## config.mk

```make
export PLATFORM = ihp-sg13g2
export DESIGN_NAME = pwm_cfg_sequencer
export DESIGN_NICKNAME = d
export VERILOG_FILES = /design/src/rtl/pwm_cfg_pkg.sv /design/src/rtl/pwm_duty_ramp.sv /design/src/rtl/pwm_cfg_sequencer.sv
export SDC_FILE = /design/constraint.sdc
export NUM_CORES = 1
export LEC_CHECK = 0
export BUFFER_PORTS_ARGS = -buffer_cell sg13g2_buf_2
export CAP_MARGIN = 15
export CORE_MARGIN = 24
export CORE_UTILIZATION = 40
export CTS_CLUSTER_DIAMETER = 50
export DETAILED_ROUTE_END_ITERATION = 8
export PLACE_DENSITY = 0.7
export SYNTH_ARGS = -nofsm -noshare
export SYNTH_HDL_FRONTEND = slang
export SYNTH_SLANG_ARGS = --single-unit
```

## constraint.sdc

```tcl
create_clock -name clk -period 1.4 [get_ports clk]
set_clock_uncertainty 0.1 [all_clocks]
set_input_delay 0.21 -clock clk [delete_from_list [all_inputs] [get_ports clk]]
set_output_delay 0.21 -clock clk [all_outputs]
set_load 0.01 [all_outputs]
```

## src/rtl/pwm_cfg_pkg.sv

```systemverilog
// Shared constants for the PWM configuration sequencer: register map, FSM states, ramp step reset value.
package pwm_cfg_pkg;

    localparam int unsigned ADDR_EN_OUT_LO = 0;
    localparam int unsigned ADDR_EN_OUT_HI = 1;
    localparam int unsigned ADDR_EN_PWM_LO = 2;
    localparam int unsigned ADDR_EN_PWM_HI = 3;
    localparam int unsigned ADDR_DUTY      = 4;
    localparam int unsigned ADDR_RAMP_STEP = 5;

    localparam logic [7:0] RAMP_STEP_RST = 8'h01;

    typedef enum logic [1:0] {
        IDLE    = 2'd0,
        PENDING = 2'd1,
        COMMIT  = 2'd2,
        RAMP    = 2'd3
    } cfg_state_t;

endpackage

```

## src/rtl/pwm_duty_ramp.sv

```systemverilog
// Duty ramp: holds target/step and computes the saturating one-step move toward the target.
// Combinational next value; target loads on load, step on step_wr; no backpressure.
module pwm_duty_ramp
    import pwm_cfg_pkg::*;
#(
    parameter int DATA_W = 8
) (
    input  logic              clk,
    input  logic              rst_n,
    input  logic              load,
    input  logic [DATA_W-1:0] target_in,
    input  logic              step_wr,
    input  logic [DATA_W-1:0] step_in,
    input  logic [DATA_W-1:0] cur_duty,
    output logic [DATA_W-1:0] next_duty,
    output logic              at_target,
    output logic              step_zero
);

    logic [DATA_W-1:0] target_q;
    logic [DATA_W-1:0] step_q;

    always_ff @(posedge clk) begin
        if (!rst_n) begin
            target_q <= '0;
            step_q   <= DATA_W'(RAMP_STEP_RST);
        end else begin
            if (load)
                target_q <= target_in;
            if (step_wr)
                step_q <= step_in;
        end
    end

    // Distance is compared before adding/subtracting so the result never wraps past the target.
    always_comb begin
        next_duty = target_q;
        if (step_q != '0) begin
            if (cur_duty < target_q) begin
                if ((target_q - cur_duty) > step_q)
                    next_duty = cur_duty + step_q;
            end else if ((cur_duty - target_q) > step_q) begin
                next_duty = cur_duty - step_q;
            end
        end
    end

    assign at_target = (next_duty == target_q);
    assign step_zero = (step_q == '0);

endmodule

```

## src/rtl/pwm_cfg_sequencer.sv

```systemverilog
// Shadow/active PWM config bank committed on period_start (active changes one edge later); optional duty ramp under PWM_CFG_RAMP_EN.
// Writes accepted every cycle except the single COMMIT cycle (wr_ready low); bad addresses are consumed and flagged on addr_err.
module pwm_cfg_sequencer
    import pwm_cfg_pkg::*;
#(
    parameter int ADDR_W   = 7,
    parameter int DATA_W   = 8,
    parameter int MAX_ADDR = 4
) (
    input  logic              clk,
    input  logic              rst_n,
    input  logic              wr_valid,
    output logic              wr_ready,
    input  logic [ADDR_W-1:0] wr_addr,
    input  logic [DATA_W-1:0] wr_data,
    input  logic              period_start,
    output logic [DATA_W-1:0] en_reg_out_7_0,
    output logic [DATA_W-1:0] en_reg_out_15_8,
    output logic [DATA_W-1:0] en_reg_pwm_7_0,
    output logic [DATA_W-1:0] en_reg_pwm_15_8,
    output logic [DATA_W-1:0] pwm_duty_cycle,
    output logic              update_pending,
    output logic              addr_err
);

`ifdef PWM_CFG_RAMP_EN
    localparam int LAST_ADDR_I = MAX_ADDR + 1;
`else
    localparam int LAST_ADDR_I = MAX_ADDR;
`endif
    localparam logic [ADDR_W-1:0] LAST_ADDR = ADDR_W'(LAST_ADDR_I);

    cfg_state_t state;

    logic [DATA_W-1:0] sh_out_lo, sh_out_hi, sh_pwm_lo, sh_pwm_hi, sh_duty;

    logic accept;
    logic addr_ok;
    logic cfg_wr;

    assign wr_ready       = (state != COMMIT);
    assign update_pending = (state != IDLE);
    assign accept         = wr_valid && wr_ready;
    assign addr_ok        = (wr_addr <= LAST_ADDR);
    // The ramp step register is not part of the shadow bank and takes effect immediately.
    assign cfg_wr         = accept && addr_ok && (wr_addr != ADDR_W'(ADDR_RAMP_STEP));

    always_ff @(posedge clk) begin
        if (!rst_n) begin
            sh_out_lo <= '0;
            sh_out_hi <= '0;
            sh_pwm_lo <= '0;
            sh_pwm_hi <= '0;
            sh_duty   <= '0;
        end else if (cfg_wr) begin
            case (wr_addr)
                ADDR_W'(ADDR_EN_OUT_LO): sh_out_lo <= wr_data;
                ADDR_W'(ADDR_EN_OUT_HI): sh_out_hi <= wr_data;
                ADDR_W'(ADDR_EN_PWM_LO): sh_pwm_lo <= wr_data;
                ADDR_W'(ADDR_EN_PWM_HI): sh_pwm_hi <= wr_data;
                ADDR_W'(ADDR_DUTY):      sh_duty   <= wr_data;
                default: ;
            endcase
        end
    end

`ifdef PWM_CFG_RAMP_EN
    logic              dirty;
    logic              step_wr;
    logic [DATA_W-1:0] ramp_next;
    logic              ramp_done;
    logic              step_zero;

    assign step_wr = accept && (wr_addr == ADDR_W'(ADDR_RAMP_STEP));

    pwm_duty_ramp #(
        .DATA_W (DATA_W)
    ) u_ramp (
        .clk       (clk),
        .rst_n     (rst_n),
        .load      (state == COMMIT),
        .target_in (sh_duty),
        .step_wr   (step_wr),
        .step_in   (wr_data),
        .cur_duty  (pwm_duty_cycle),
        .next_duty (ramp_next),
        .at_target (ramp_done),
        .step_zero (step_zero)
    );
`endif

    always_ff @(posedge clk) begin
        if (!rst_n) begin
            state           <= IDLE;
            addr_err        <= 1'b0;
            en_reg_out_7_0  <= '0;
            en_reg_out_15_8 <= '0;
            en_reg_pwm_7_0  <= '0;
            en_reg_pwm_15_8 <= '0;
            pwm_duty_cycle  <= '0;
`ifdef PWM_CFG_RAMP_EN
            dirty           <= 1'b0;
`endif
        end else begin
            addr_err <= accept && !addr_ok;
            case (state)
                IDLE: begin
                    if (cfg_wr)
                        state <= PENDING;
                end
                PENDING: begin
                    if (period_start)
                        state <= COMMIT;
                end
                COMMIT: begin
                    en_reg_out_7_0  <= sh_out_lo;
                    en_reg_out_15_8 <= sh_out_hi;
                    en_reg_pwm_7_0  <= sh_pwm_lo;
                    en_reg_pwm_15_8 <= sh_pwm_hi;
`ifdef PWM_CFG_RAMP_EN
                    dirty <= 1'b0;
                    if (step_zero || (pwm_duty_cycle == sh_duty)) begin
                        pwm_duty_cycle <= sh_duty;
                        state          <= IDLE;
                    end else begin
                        state <= RAMP;
                    end
`else
                    pwm_duty_cycle <= sh_duty;
                    state          <= IDLE;
`endif
                end
                RAMP: begin
`ifdef PWM_CFG_RAMP_EN
                    if (cfg_wr)
                        dirty <= 1'b1;
                    if (period_start) begin
                        pwm_duty_cycle <= ramp_next;
                        // Shadow edits made while ramping need their own commit.
                        if (ramp_done)
                            state <= (dirty || cfg_wr) ? PENDING : IDLE;
                    end
`else
                    state <= IDLE;
`endif
                end
                default: state <= IDLE;
            endcase
        end
    end

endmodule

```

==> flow_summary.yaml, run 1 <==
placed_design:
  gp_congestion: 0.522
  post-place-cells: 463
  placement_stage_worst_setup_slack_ns: 0.0953
  io_port_bufs: 61
  dpl.hpwl_mm: 9.25
layout:
  final_net_count: 504
  non_filler_cells_in_the_finished_layout: 496
  num_antenna_cells: 0
  drive_gt1_share_pct: 19.2
  area_growth_syn_to_layout_pct: 24.9
  final.fill_count: 910
  mostFrequentLayoutCells: "83 x sg13g2_dfrbpq_1, 83 x sg13g2_tiehi, 72 x sg13g2_buf_2"
floorplanning:
  row_count: 33
  die_h_um: 177
  io_pins: 62
  die-area_um2: 31300
  number_of_tap_cells_added_at_floorplan: 0
  initial_core_util_pct: 41.4
  die_width_um: 177
  core_area_um2: 16000
setup_path:
  cp_slowest_cell: "sg13g2_dfrbpq_1"
  timing.critical_path.slowest_cell_delay_ns: 0.20
  cp_num_cells: 3
  critPathTopFamily: "buffers and inverters"
  crit_path_buf_inv_count: 2
  critPathCaptureType: "output port"
  worstSetupPathType: "reg -> out"
  crit_path_max_fanout: 8
  crit_chain: "nand2b_2 -> buf_1 -> buf_2"
  critPathRequiredTime_ns: 1.09
  worst_r2r_path_depth: 5
  crit_path_start_kind: "register"
  worst-endpoint-arrival_ns: 0.98
synth:
  largest_cells_by_area_after_synthesis: "sg13g2_dfrbpq_1 61%, sg13g2_mux2_1 13%, sg13g2_and2_1 6.8%"
  synth.largest_area_cell: "sg13g2_dfrbpq_1"
  ys.warnings.count: 1
  yosys_register_bits: 83
  synthCells: 307
  synthDistinctLibCells: 24
  synth_top_area_share_pct: 61.3
  seq_area_frac_synth_pct: 61.3
  postSynthAreaPerCell_um2: 21.6
  syn-cell-area_um2: 6640
global_route:
  grt_overflow: 0
  grt_start_max_net_pins: 17
  first_pass_grt_wire_length_mm: 18.3
  grt_use_total_pct: 5.32
  grt_pass1_vias: 2769
  number_of_antenna_violations_at_the_first_check_in_global_routing: 0
timing:
  maxClockFrequency_ghz: 0.777
  drv_fanout: 1
  fin_hold_ws_ns: 0.0354
  fin_setup_tns_ns: 0
  finalMaxSlewViolations: 0
  min_period_ns: 1.29
  rsz0062_at_grt: "false"
  finalWorstSetupSlack_ns: 0.114
  hold_viol_final: 0
  setup_viol: 0
  worst_pin_slew_ns: 0.263
  finalCritPeriodShare_pct: 91.9
  max-slew-margin-rel_pct: 89.5
power_and_ir_drop:
  switchingPower_uw: 721
  max-vdd-ir-drop_uv: 4780
  cell_int_power_mw: 4.14
  power_frac_comb_pct: 2.6
  total_power_mw: 4.86
  p_leak_nw: 530
  power_per_cell_area_nw_per_um2: 586
  p_clk_share_pct: 31.4
  switching_share_pct: 14.8
  seq_power_share_pct: 66.1
route:
  drt_first_iter_violations: 87
  route.metal3.wl_mm: 5.38
  route.final.wire_length_mm: 11.9
  ant_nets_after_route: 0
  route.detailed.wl_per_inst_um: 23.9
  routed-wl-metal4_um: 215
  drc: 0
  drt-pass1-iter-count: 4
  vias_per_cell: 5.07
  num_vias: 2513
  wire_length_on_metal2_mm: 6.26
run_status:
  failing_checks: "fanout limit"
  status: "finished, violations left"
flow_run:
  timing.max_cap.violations: 0
clock_tree:
  cts-buffers-inserted: 17
  clock_path_buffers: 2
  worstSkewPairLatency_ns: 0.33
  ctsRootBufferMaster: "sg13g2_buf_4"
  clock_transition_time_at_the_flip_flop_clock_pins_of_the_worst_setup_and_hold_paths_ns: 0.03
  tritoncts: "done"
  clock_tree.htree_level_count: 4
  clkSinkCount: 83
min_path:
  worstHoldPathType: "in -> reg"
  holdPathStages: 4
-- per-layer routing --
metal | global-route usage, % | share of wire (%) | vias to the layer above
Metal3 | 8.92 | 45 | 26
Metal1 | - | - | 1396
Metal2 | 12.7 | 53 | 1091
Metal5 | 0 | 0 | -
Metal4 | 0 | 1.8 | 0
-- synth_stat cells (all sizes together) --
master and n:
tiehi 1, and2 50, nor2b 4, nand3 32, nand3b 3, nor2 1
or2 1, dfrbpq 83, nand4 5, inv 8, and3 1, nor4 1
nand2 8, buf 24, nor3 1, mux2 48, nand2b 1, o21ai 34
and4 1
-- cell families (layout without fill, tap and decap cells) --
kind of cell    after synthesis  count (layout)  synth area share, %
simple gates                109             109                 15.3
flops                        83              83                 61.3
mux                          48              48                 13.1
compound gates               34              34                 4.65
buf+inv                      32             139                 5.50
other cells                   1              83                0.109
-- state kept, by name (all words and copies together) (netlist names) --
signal           cells
en_reg_pwm_15_8      8
sh_out_lo            8
sh_duty              8
pwm_duty_cycle       8
sh_pwm_hi            8
state                2
en_reg_pwm_7_0       8
sh_out_hi            8
en_reg_out_15_8      8
addr_err             1
en_reg_out_7_0       8
sh_pwm_lo            8
-- final timing paths --
path	start	endpoint	slack, ns
min reg2reg	sh_pwm_hi[4]	sh_pwm_hi[4]	0.19
max reg2reg	state[0]	en_reg_out_7_0[3]	0.21
min	wr_addr[5]	state[0]	0.04
max	state[0]	wr_ready	0.11
-- power groups by stage --
stage	Clock (mW)	Sequential (mW)	Combinational, mW
after global routing	1.64	3.21	0.140
after floorplan	0	3.25	0.0687
final	1.52	3.21	0.124
after CTS	1.55	3.21	0.120
after detailed placement	0	3.25	0.115
after global placement	0	3.25	0.114
-- timing repair --
item                                    4_1_cts  5_1_grt
endpoints found under the hold margin         3        0
hold buffers                                  3        0
setup buffers                                 0        0
endpoints found under the setup margin        0        1
gates resized for setup                       0        1
-- through the flow --
stage	area, um2	util [%]
after global placement	7770	48.4
after floorplan	7230	-
final	8290	51.7
after detailed placement	7770	48.4
after CTS	8280	51.6
after global routing	8290	51.7
-- final cells by class --
cell class / count / area (um2) / share of cell area, %
Multi-Input combinational cell: 191 / 2200 / 26.6
Tie cell: 83 / 602 / 7.27
Clock buffer: 17 / 392 / 4.73
Clock inverter: 13 / 70.8 / 0.854
Sequential cell: 83 / 4070 / 49.0
Inverter: 8 / 43.5 / 0.525
Timing Repair Buffer: 101 / 913 / 11.0
-- worst min-delay path: stages --
cell             delay [ns]
sg13g2_buf_2           0.06
sg13g2_nor3_1          0.05
sg13g2_nand3b_1        0.06
sg13g2_o21ai_1         0.06
Power figures use the tool's default switching activity.
==> run 2, diff against run 1 <==
--- a/config.mk
+++ b/config.mk
@@ -11,7 +11,7 @@
 export CORE_UTILIZATION = 40
 export CTS_CLUSTER_DIAMETER = 50
 export DETAILED_ROUTE_END_ITERATION = 8
-export PLACE_DENSITY = 0.7
+export PLACE_DENSITY = 0.57
 export SYNTH_ARGS = -nofsm -noshare
 export SYNTH_HDL_FRONTEND = slang
 export SYNTH_SLANG_ARGS = --single-unit
==> run 2 against run 1 <==
Die area unchanged. Setup slack lost 0.021 ns. Largest cell class unchanged. Count of clock-buffer cells in the layout stayed put. Largest power group unchanged. First-iteration DRC count rose by 8.0%. Hold slack improved by 0.0076 ns. The flow still finishes with violations (fanout limit). Fmax is 1.6% lower.
==> flow_summary.yaml, run 2 (same netlist as run 1, synthesis figures left out) <==
clock_tree:
  clock_transition_time_at_the_flip_flop_clock_pins_of_the_worst_setup_and_hold_paths_ns: 0.03
  tritoncts: "done"
  post_cts.repair.setup_buffers: 0
  clock_path_buffers: 2
  clkSinkCount: 83
  worstSkewPairLatency_ns: 0.33
  cts-buffers-inserted: 17
  clock_tree.htree_level_count: 4
  ctsRootBufferMaster: "sg13g2_buf_4"
timing:
  min_period_ns: 1.31
  max-slew-margin-rel_pct: 89.5
  hold_viol_final: 0
  setup_viol: 0
  drv_fanout: 1
  worst_pin_slew_ns: 0.263
  fin_setup_tns_ns: 0
  finalMaxSlewViolations: 0
  finalCritPeriodShare_pct: 93.3
  rsz0062_at_grt: "false"
  maxClockFrequency_ghz: 0.765
route:
  route.final.wire_length_mm: 12.0
  drc: 0
  drt_first_iter_violations: 94
  route.detailed.wl_per_inst_um: 24.1
  vias_per_cell: 5.00
  num_vias: 2486
  drt-pass1-iter-count: 4
  ant_nets_after_route: 0
power_and_ir_drop:
  total_power_mw: 4.85
  power_per_cell_area_nw_per_um2: 586
  max-vdd-ir-drop_uv: 5000
  p_leak_nw: 524
setup_path:
  critPathTopFamily: "buffers and inverters"
  critPathRequiredTime_ns: 1.09
  timing.critical_path.slowest_cell_delay_ns: 0.20
  crit_path_buf_inv_count: 2
  critPathCaptureType: "output port"
  cp_slowest_cell: "sg13g2_dfrbpq_1"
  worstSetupPathType: "reg -> out"
  worst-endpoint-arrival_ns: 1.00
  crit_chain: "nand2b_2 -> buf_1 -> buf_2"
  crit_path_start_kind: "register"
  crit_path_max_fanout: 8
placed_design:
  io_port_bufs: 61
  dpl.hpwl_mm: 9.32
  post-place-cells: 464
  gp_congestion: 0.519
  dpl_cell_area_um2: 7760
flow_run:
  timing.max_cap.violations: 0
layout:
  mostFrequentLayoutCells: "83 x sg13g2_dfrbpq_1, 83 x sg13g2_tiehi, 73 x sg13g2_buf_2"
  area_growth_syn_to_layout_pct: 24.7
  num_antenna_cells: 0
  non_filler_cells_in_the_finished_layout: 497
  final_net_count: 505
  stdcell_area_um2: 8280
  drive_gt1_share_pct: 18.7
floorplanning:
  row_count: 33
  die_width_um: 177
  die_h_um: 177
  io_pins: 62
  die-area_um2: 31300
  core_area_um2: 16000
  initial_core_util_pct: 41.4
  number_of_tap_cells_added_at_floorplan: 0
global_route:
  grt_overflow: 0
  first_pass_grt_wire_length_mm: 18.4
  grt_pass1_vias: 2714
  number_of_antenna_violations_at_the_first_check_in_global_routing: 0
  grt_start_max_net_pins: 17
  grt_use_total_pct: 5.39
min_path:
  worstHoldPathType: "in -> reg"
run_status:
  failing_checks: "fanout limit"
  status: "finished, violations left"
run 2: cell type report:
class                   instances  area [um2]
fillers                       933        7770
multi-input cells             191        2200
flip-flops and latches         83        4070
clock buffers                  17         392
repair buffers                102         900
clock inverters                13        70.8
tie cells                      83         602
inverters                       8        43.5
run 2: worst register-to-register path: stages (launching register included):
cell and delay (ns):
sg13g2_dfrbpq_1 0.21, sg13g2_nand2b_2 0.15, sg13g2_and2_1 0.10, sg13g2_nand4_1 0.16, sg13g2_buf_2 0.19, sg13g2_mux2_1 0.16
run 2: worst paths after layout:
path / start / end / slack [ns] / depth (start not counted)
setup reg to reg: state[0] / sh_duty[2] / 0.20 / 5
hold / removal: wr_addr[5] / state[0] / 0.04 / 4
hold reg to reg: sh_pwm_hi[6] / sh_pwm_hi[6] / 0.18 / 2
setup / recovery: state[0] / wr_ready / 0.09 / 3
run 2: metrics by stage:
stage	hold WS (ns)	util [%]	setup WS (ns)
floorplan	0.166	-	0.372
global placement	0.177	48.4	0.0798
detailed placement	0.180	48.4	0.0595
CTS	0.0292	51.5	0.00171
global route	0.0415	51.6	0.00309
finish	0.0430	51.6	0.0931
run 2: power by group:
group          switching, mW  internal [mW]  total [mW]
clock                  0.620          0.889        1.51
sequential           0.00124           3.21        3.21
combinational         0.0870         0.0391       0.126
run 2: routing by layer:
metal	global-route usage [%]	vias up	wire length (um)	part of all wire, %
Metal1	-	1403	-	-
Metal2	13.2	1063	6410	54
Metal3	8.84	20	5460	46
Metal4	0	0	95	0.79
Metal5	0	-	0	0
run 2: timing repair:
| action | CTS | global route |
|---|---|---|
| endpoints found under the hold margin | 3 | 0 |
| hold buffers | 3 | 0 |
| resized for setup | 0 | 1 |
| setup endpoints to repair | 0 | 1 |
==> run 3, diff against run 2 <==
--- a/config.mk
+++ b/config.mk
@@ -5,13 +5,16 @@
 export SDC_FILE = /design/constraint.sdc
 export NUM_CORES = 1
 export LEC_CHECK = 0
+export ABC_AREA = 0
 export BUFFER_PORTS_ARGS = -buffer_cell sg13g2_buf_2
 export CAP_MARGIN = 15
+export CORE_ASPECT_RATIO = 2
 export CORE_MARGIN = 24
 export CORE_UTILIZATION = 40
 export CTS_CLUSTER_DIAMETER = 50
 export DETAILED_ROUTE_END_ITERATION = 8
 export PLACE_DENSITY = 0.57
+export REMOVE_ABC_BUFFERS = 1
 export SYNTH_ARGS = -nofsm -noshare
 export SYNTH_HDL_FRONTEND = slang
 export SYNTH_SLANG_ARGS = --single-unit
==> run 3 against run 2 <==
Via count fell by 1.8%. Design area rose by 4.6%. Critical path type is now in -> reg. Hold slack improved by 0.020 ns. Sequential share of layout area fell by 2.2 points. The run still ends with fanout limit unresolved. Largest power group unchanged. Largest cell class unchanged.
==> flow_summary.yaml, run 3 (same netlist as run 1, synthesis figures left out) <==
setup_path:
  timing.critical_path.slowest_cell_delay_ns: 0.34
  worstSetupPathType: "in -> reg"
  setup.reg_to_reg.worst_slack_ns: 0.15
  worst-endpoint-arrival_ns: 1.37
  critical_path.most_common_cell: "sg13g2_buf_2"
  cp_slowest_cell: "sg13g2_dlygate4sd3_1"
  critPathTopFamily: "buffers and inverters"
  critPathCaptureType: "register"
  crit_path_buf_inv_count: 3
  worst_r2r_path_depth: 8
  reg2reg_to: "sh_pwm_hi[0]"
  critPathRequiredTime_ns: 1.47
  crit_chain: "dlygate4sd3_1 -> buf_2 -> nor2b_2 -> and2_1 -> nand4_1 -> buf_2 -> mux2_1"
  worstReg2RegStart: "state[0]"
  crit_path_start_kind: "input pin"
  crit_path_max_fanout: 5
floorplanning:
  number_of_tap_cells_added_at_floorplan: 0
  io_pins: 62
  die-area_um2: 32000
  row_count: 47
  core_area_um2: 16100
  die_h_um: 230
  die_width_um: 139
  initial_core_util_pct: 41.2
clock_tree:
  ctsRootBufferMaster: "sg13g2_buf_8"
  clock_tree.htree_level_count: 4
  clock_path_buffers: 2
  cts-buffers-inserted: 17
  clkSinkCount: 83
  worstSkewPairLatency_ns: 0.29
  clock_transition_time_at_the_flip_flop_clock_pins_of_the_worst_setup_and_hold_paths_ns: 0.03
  tritoncts: "done"
global_route:
  gr-usage-metal3_pct: 7.92
  grt_overflow: 0
  grt_pass1_vias: 2662
  gr_metal4_demand_resource_pct: 0
  grt_use_total_pct: 5.24
  grt_start_max_net_pins: 17
  global_route.usage.metal2_pct: 13.8
  global_route_layer_with_the_greatest_usage: "Metal2"
  number_of_antenna_violations_at_the_first_check_in_global_routing: 0
  first_pass_grt_wire_length_mm: 17.9
timing:
  max-slew-margin-rel_pct: 90.6
  finalCritPeriodShare_pct: 93.1
  hold_viol_final: 0
  fin_setup_tns_ns: 0
  finalMaxSlewViolations: 0
  worst_pin_slew_ns: 0.236
  setup_viol: 0
  maxClockFrequency_ghz: 0.767
  drv_fanout: 1
  rsz0062_at_grt: "false"
  finalWorstSetupSlack_ns: 0.0969
  min_period_ns: 1.30
route:
  drt_first_iter_violations: 113
  drc: 0
  drt-pass1-iter-count: 4
  num_vias: 2442
  route.detailed.wl_per_inst_um: 22.9
  vias_per_cell: 4.89
  route.final.wire_length_mm: 11.4
  ant_nets_after_route: 0
power_and_ir_drop:
  p_leak_nw: 519
  power_per_cell_area_nw_per_um2: 674
  max-vdd-ir-drop_uv: 8130
min_path:
  hold_path.startpoint: "wr_data[5]"
  worst_hold_path_ep: "sh_out_hi[5]"
  worstHoldPathType: "in -> reg"
  holdPathStages: 3
run_status:
  failing_checks: "fanout limit"
  status: "finished, violations left"
layout:
  final_net_count: 507
  drive_gt1_share_pct: 18.6
  mostFrequentLayoutCells: "83 x sg13g2_dfrbpq_1, 83 x sg13g2_tiehi, 72 x sg13g2_buf_2"
  area_growth_syn_to_layout_pct: 30.5
  num_antenna_cells: 0
placed_design:
  gp_congestion: 0.538
  dpl.hpwl_mm: 9.08
  placement_stage_worst_setup_slack_ns: 0.0958
  io_port_bufs: 61
flow_run:
  timing.max_cap.violations: 0
==> run 3: cell count changes in the layout (fill, tap and decap cells not counted), sizes merged <==
| cell | delta |
|---|---|
| buf | +3 |
| dlygate4sd3 | -1 |
==> run 3: layout make-up <==
type                    count  area [um2]
clock inverters            13        70.8
multi-input cells         191        2200
tie cells                  83         602
inverters                   8        43.5
fillers                   901        7460
flip-flops and latches     83        4070
repair buffers            104         927
clock buffers              17         749
==> run 3: tightest hold or removal path, delay by kind of cell <==
kind            cells  cell delay, ns
simple gates        1            0.09
compound gates      1            0.07
buf+inv             1            0.06
==> run 3: layer usage <==
layer	vias to the layer above	wire, um	part of all wire, %
Metal1	1412	-	-
Metal2	1020	6550	57
Metal3	10	4870	43
Metal4	0	22	0.19
Metal5	-	0	0
==> run 3: worst max-delay path by stage <==
stage                     cells past startpoint           end  slack (ns)  startpoint
after CTS                                     4      wr_ready        0.03    state[0]
after global routing                          4      wr_ready       0.009    state[0]
after floorplan                               4  sh_pwm_hi[0]       -0.84    state[0]
after global placement                        6    sh_duty[1]        0.12    wr_valid
after detailed placement                      5  sh_out_lo[0]         0.1  wr_addr[6]
final                                         7    sh_duty[2]         0.1    wr_valid
==> run 3: timing repair <==
action,4_1_cts,5_1_grt
endpoints found under the hold margin,2,0
setup buffers,1,3
hold buffers,2,0
endpoints found under the setup margin,1,16
gates resized for setup,1,3
==> run 3: power breakdown <==
part	switching [mW]	internal (mW)	total [mW]
sequential	0.00159	3.22	3.22
combinational	0.0796	0.0395	0.119
clock	0.766	1.74	2.50
==> run 3: stage by stage <==
stage               util [%]  power [mW]  cells  hold WS, ns  cell area [um2]
floorplan                  -        3.29    365        0.166             6910
detailed placement      48.2        3.36    463        0.180             7760
global route            53.7        6.00    499       0.0550             8660
global placement        48.2        3.36    463        0.176             7760
CTS                     53.5        5.89    496       0.0477             8620
finish                  53.7        5.84    499       0.0626             8660
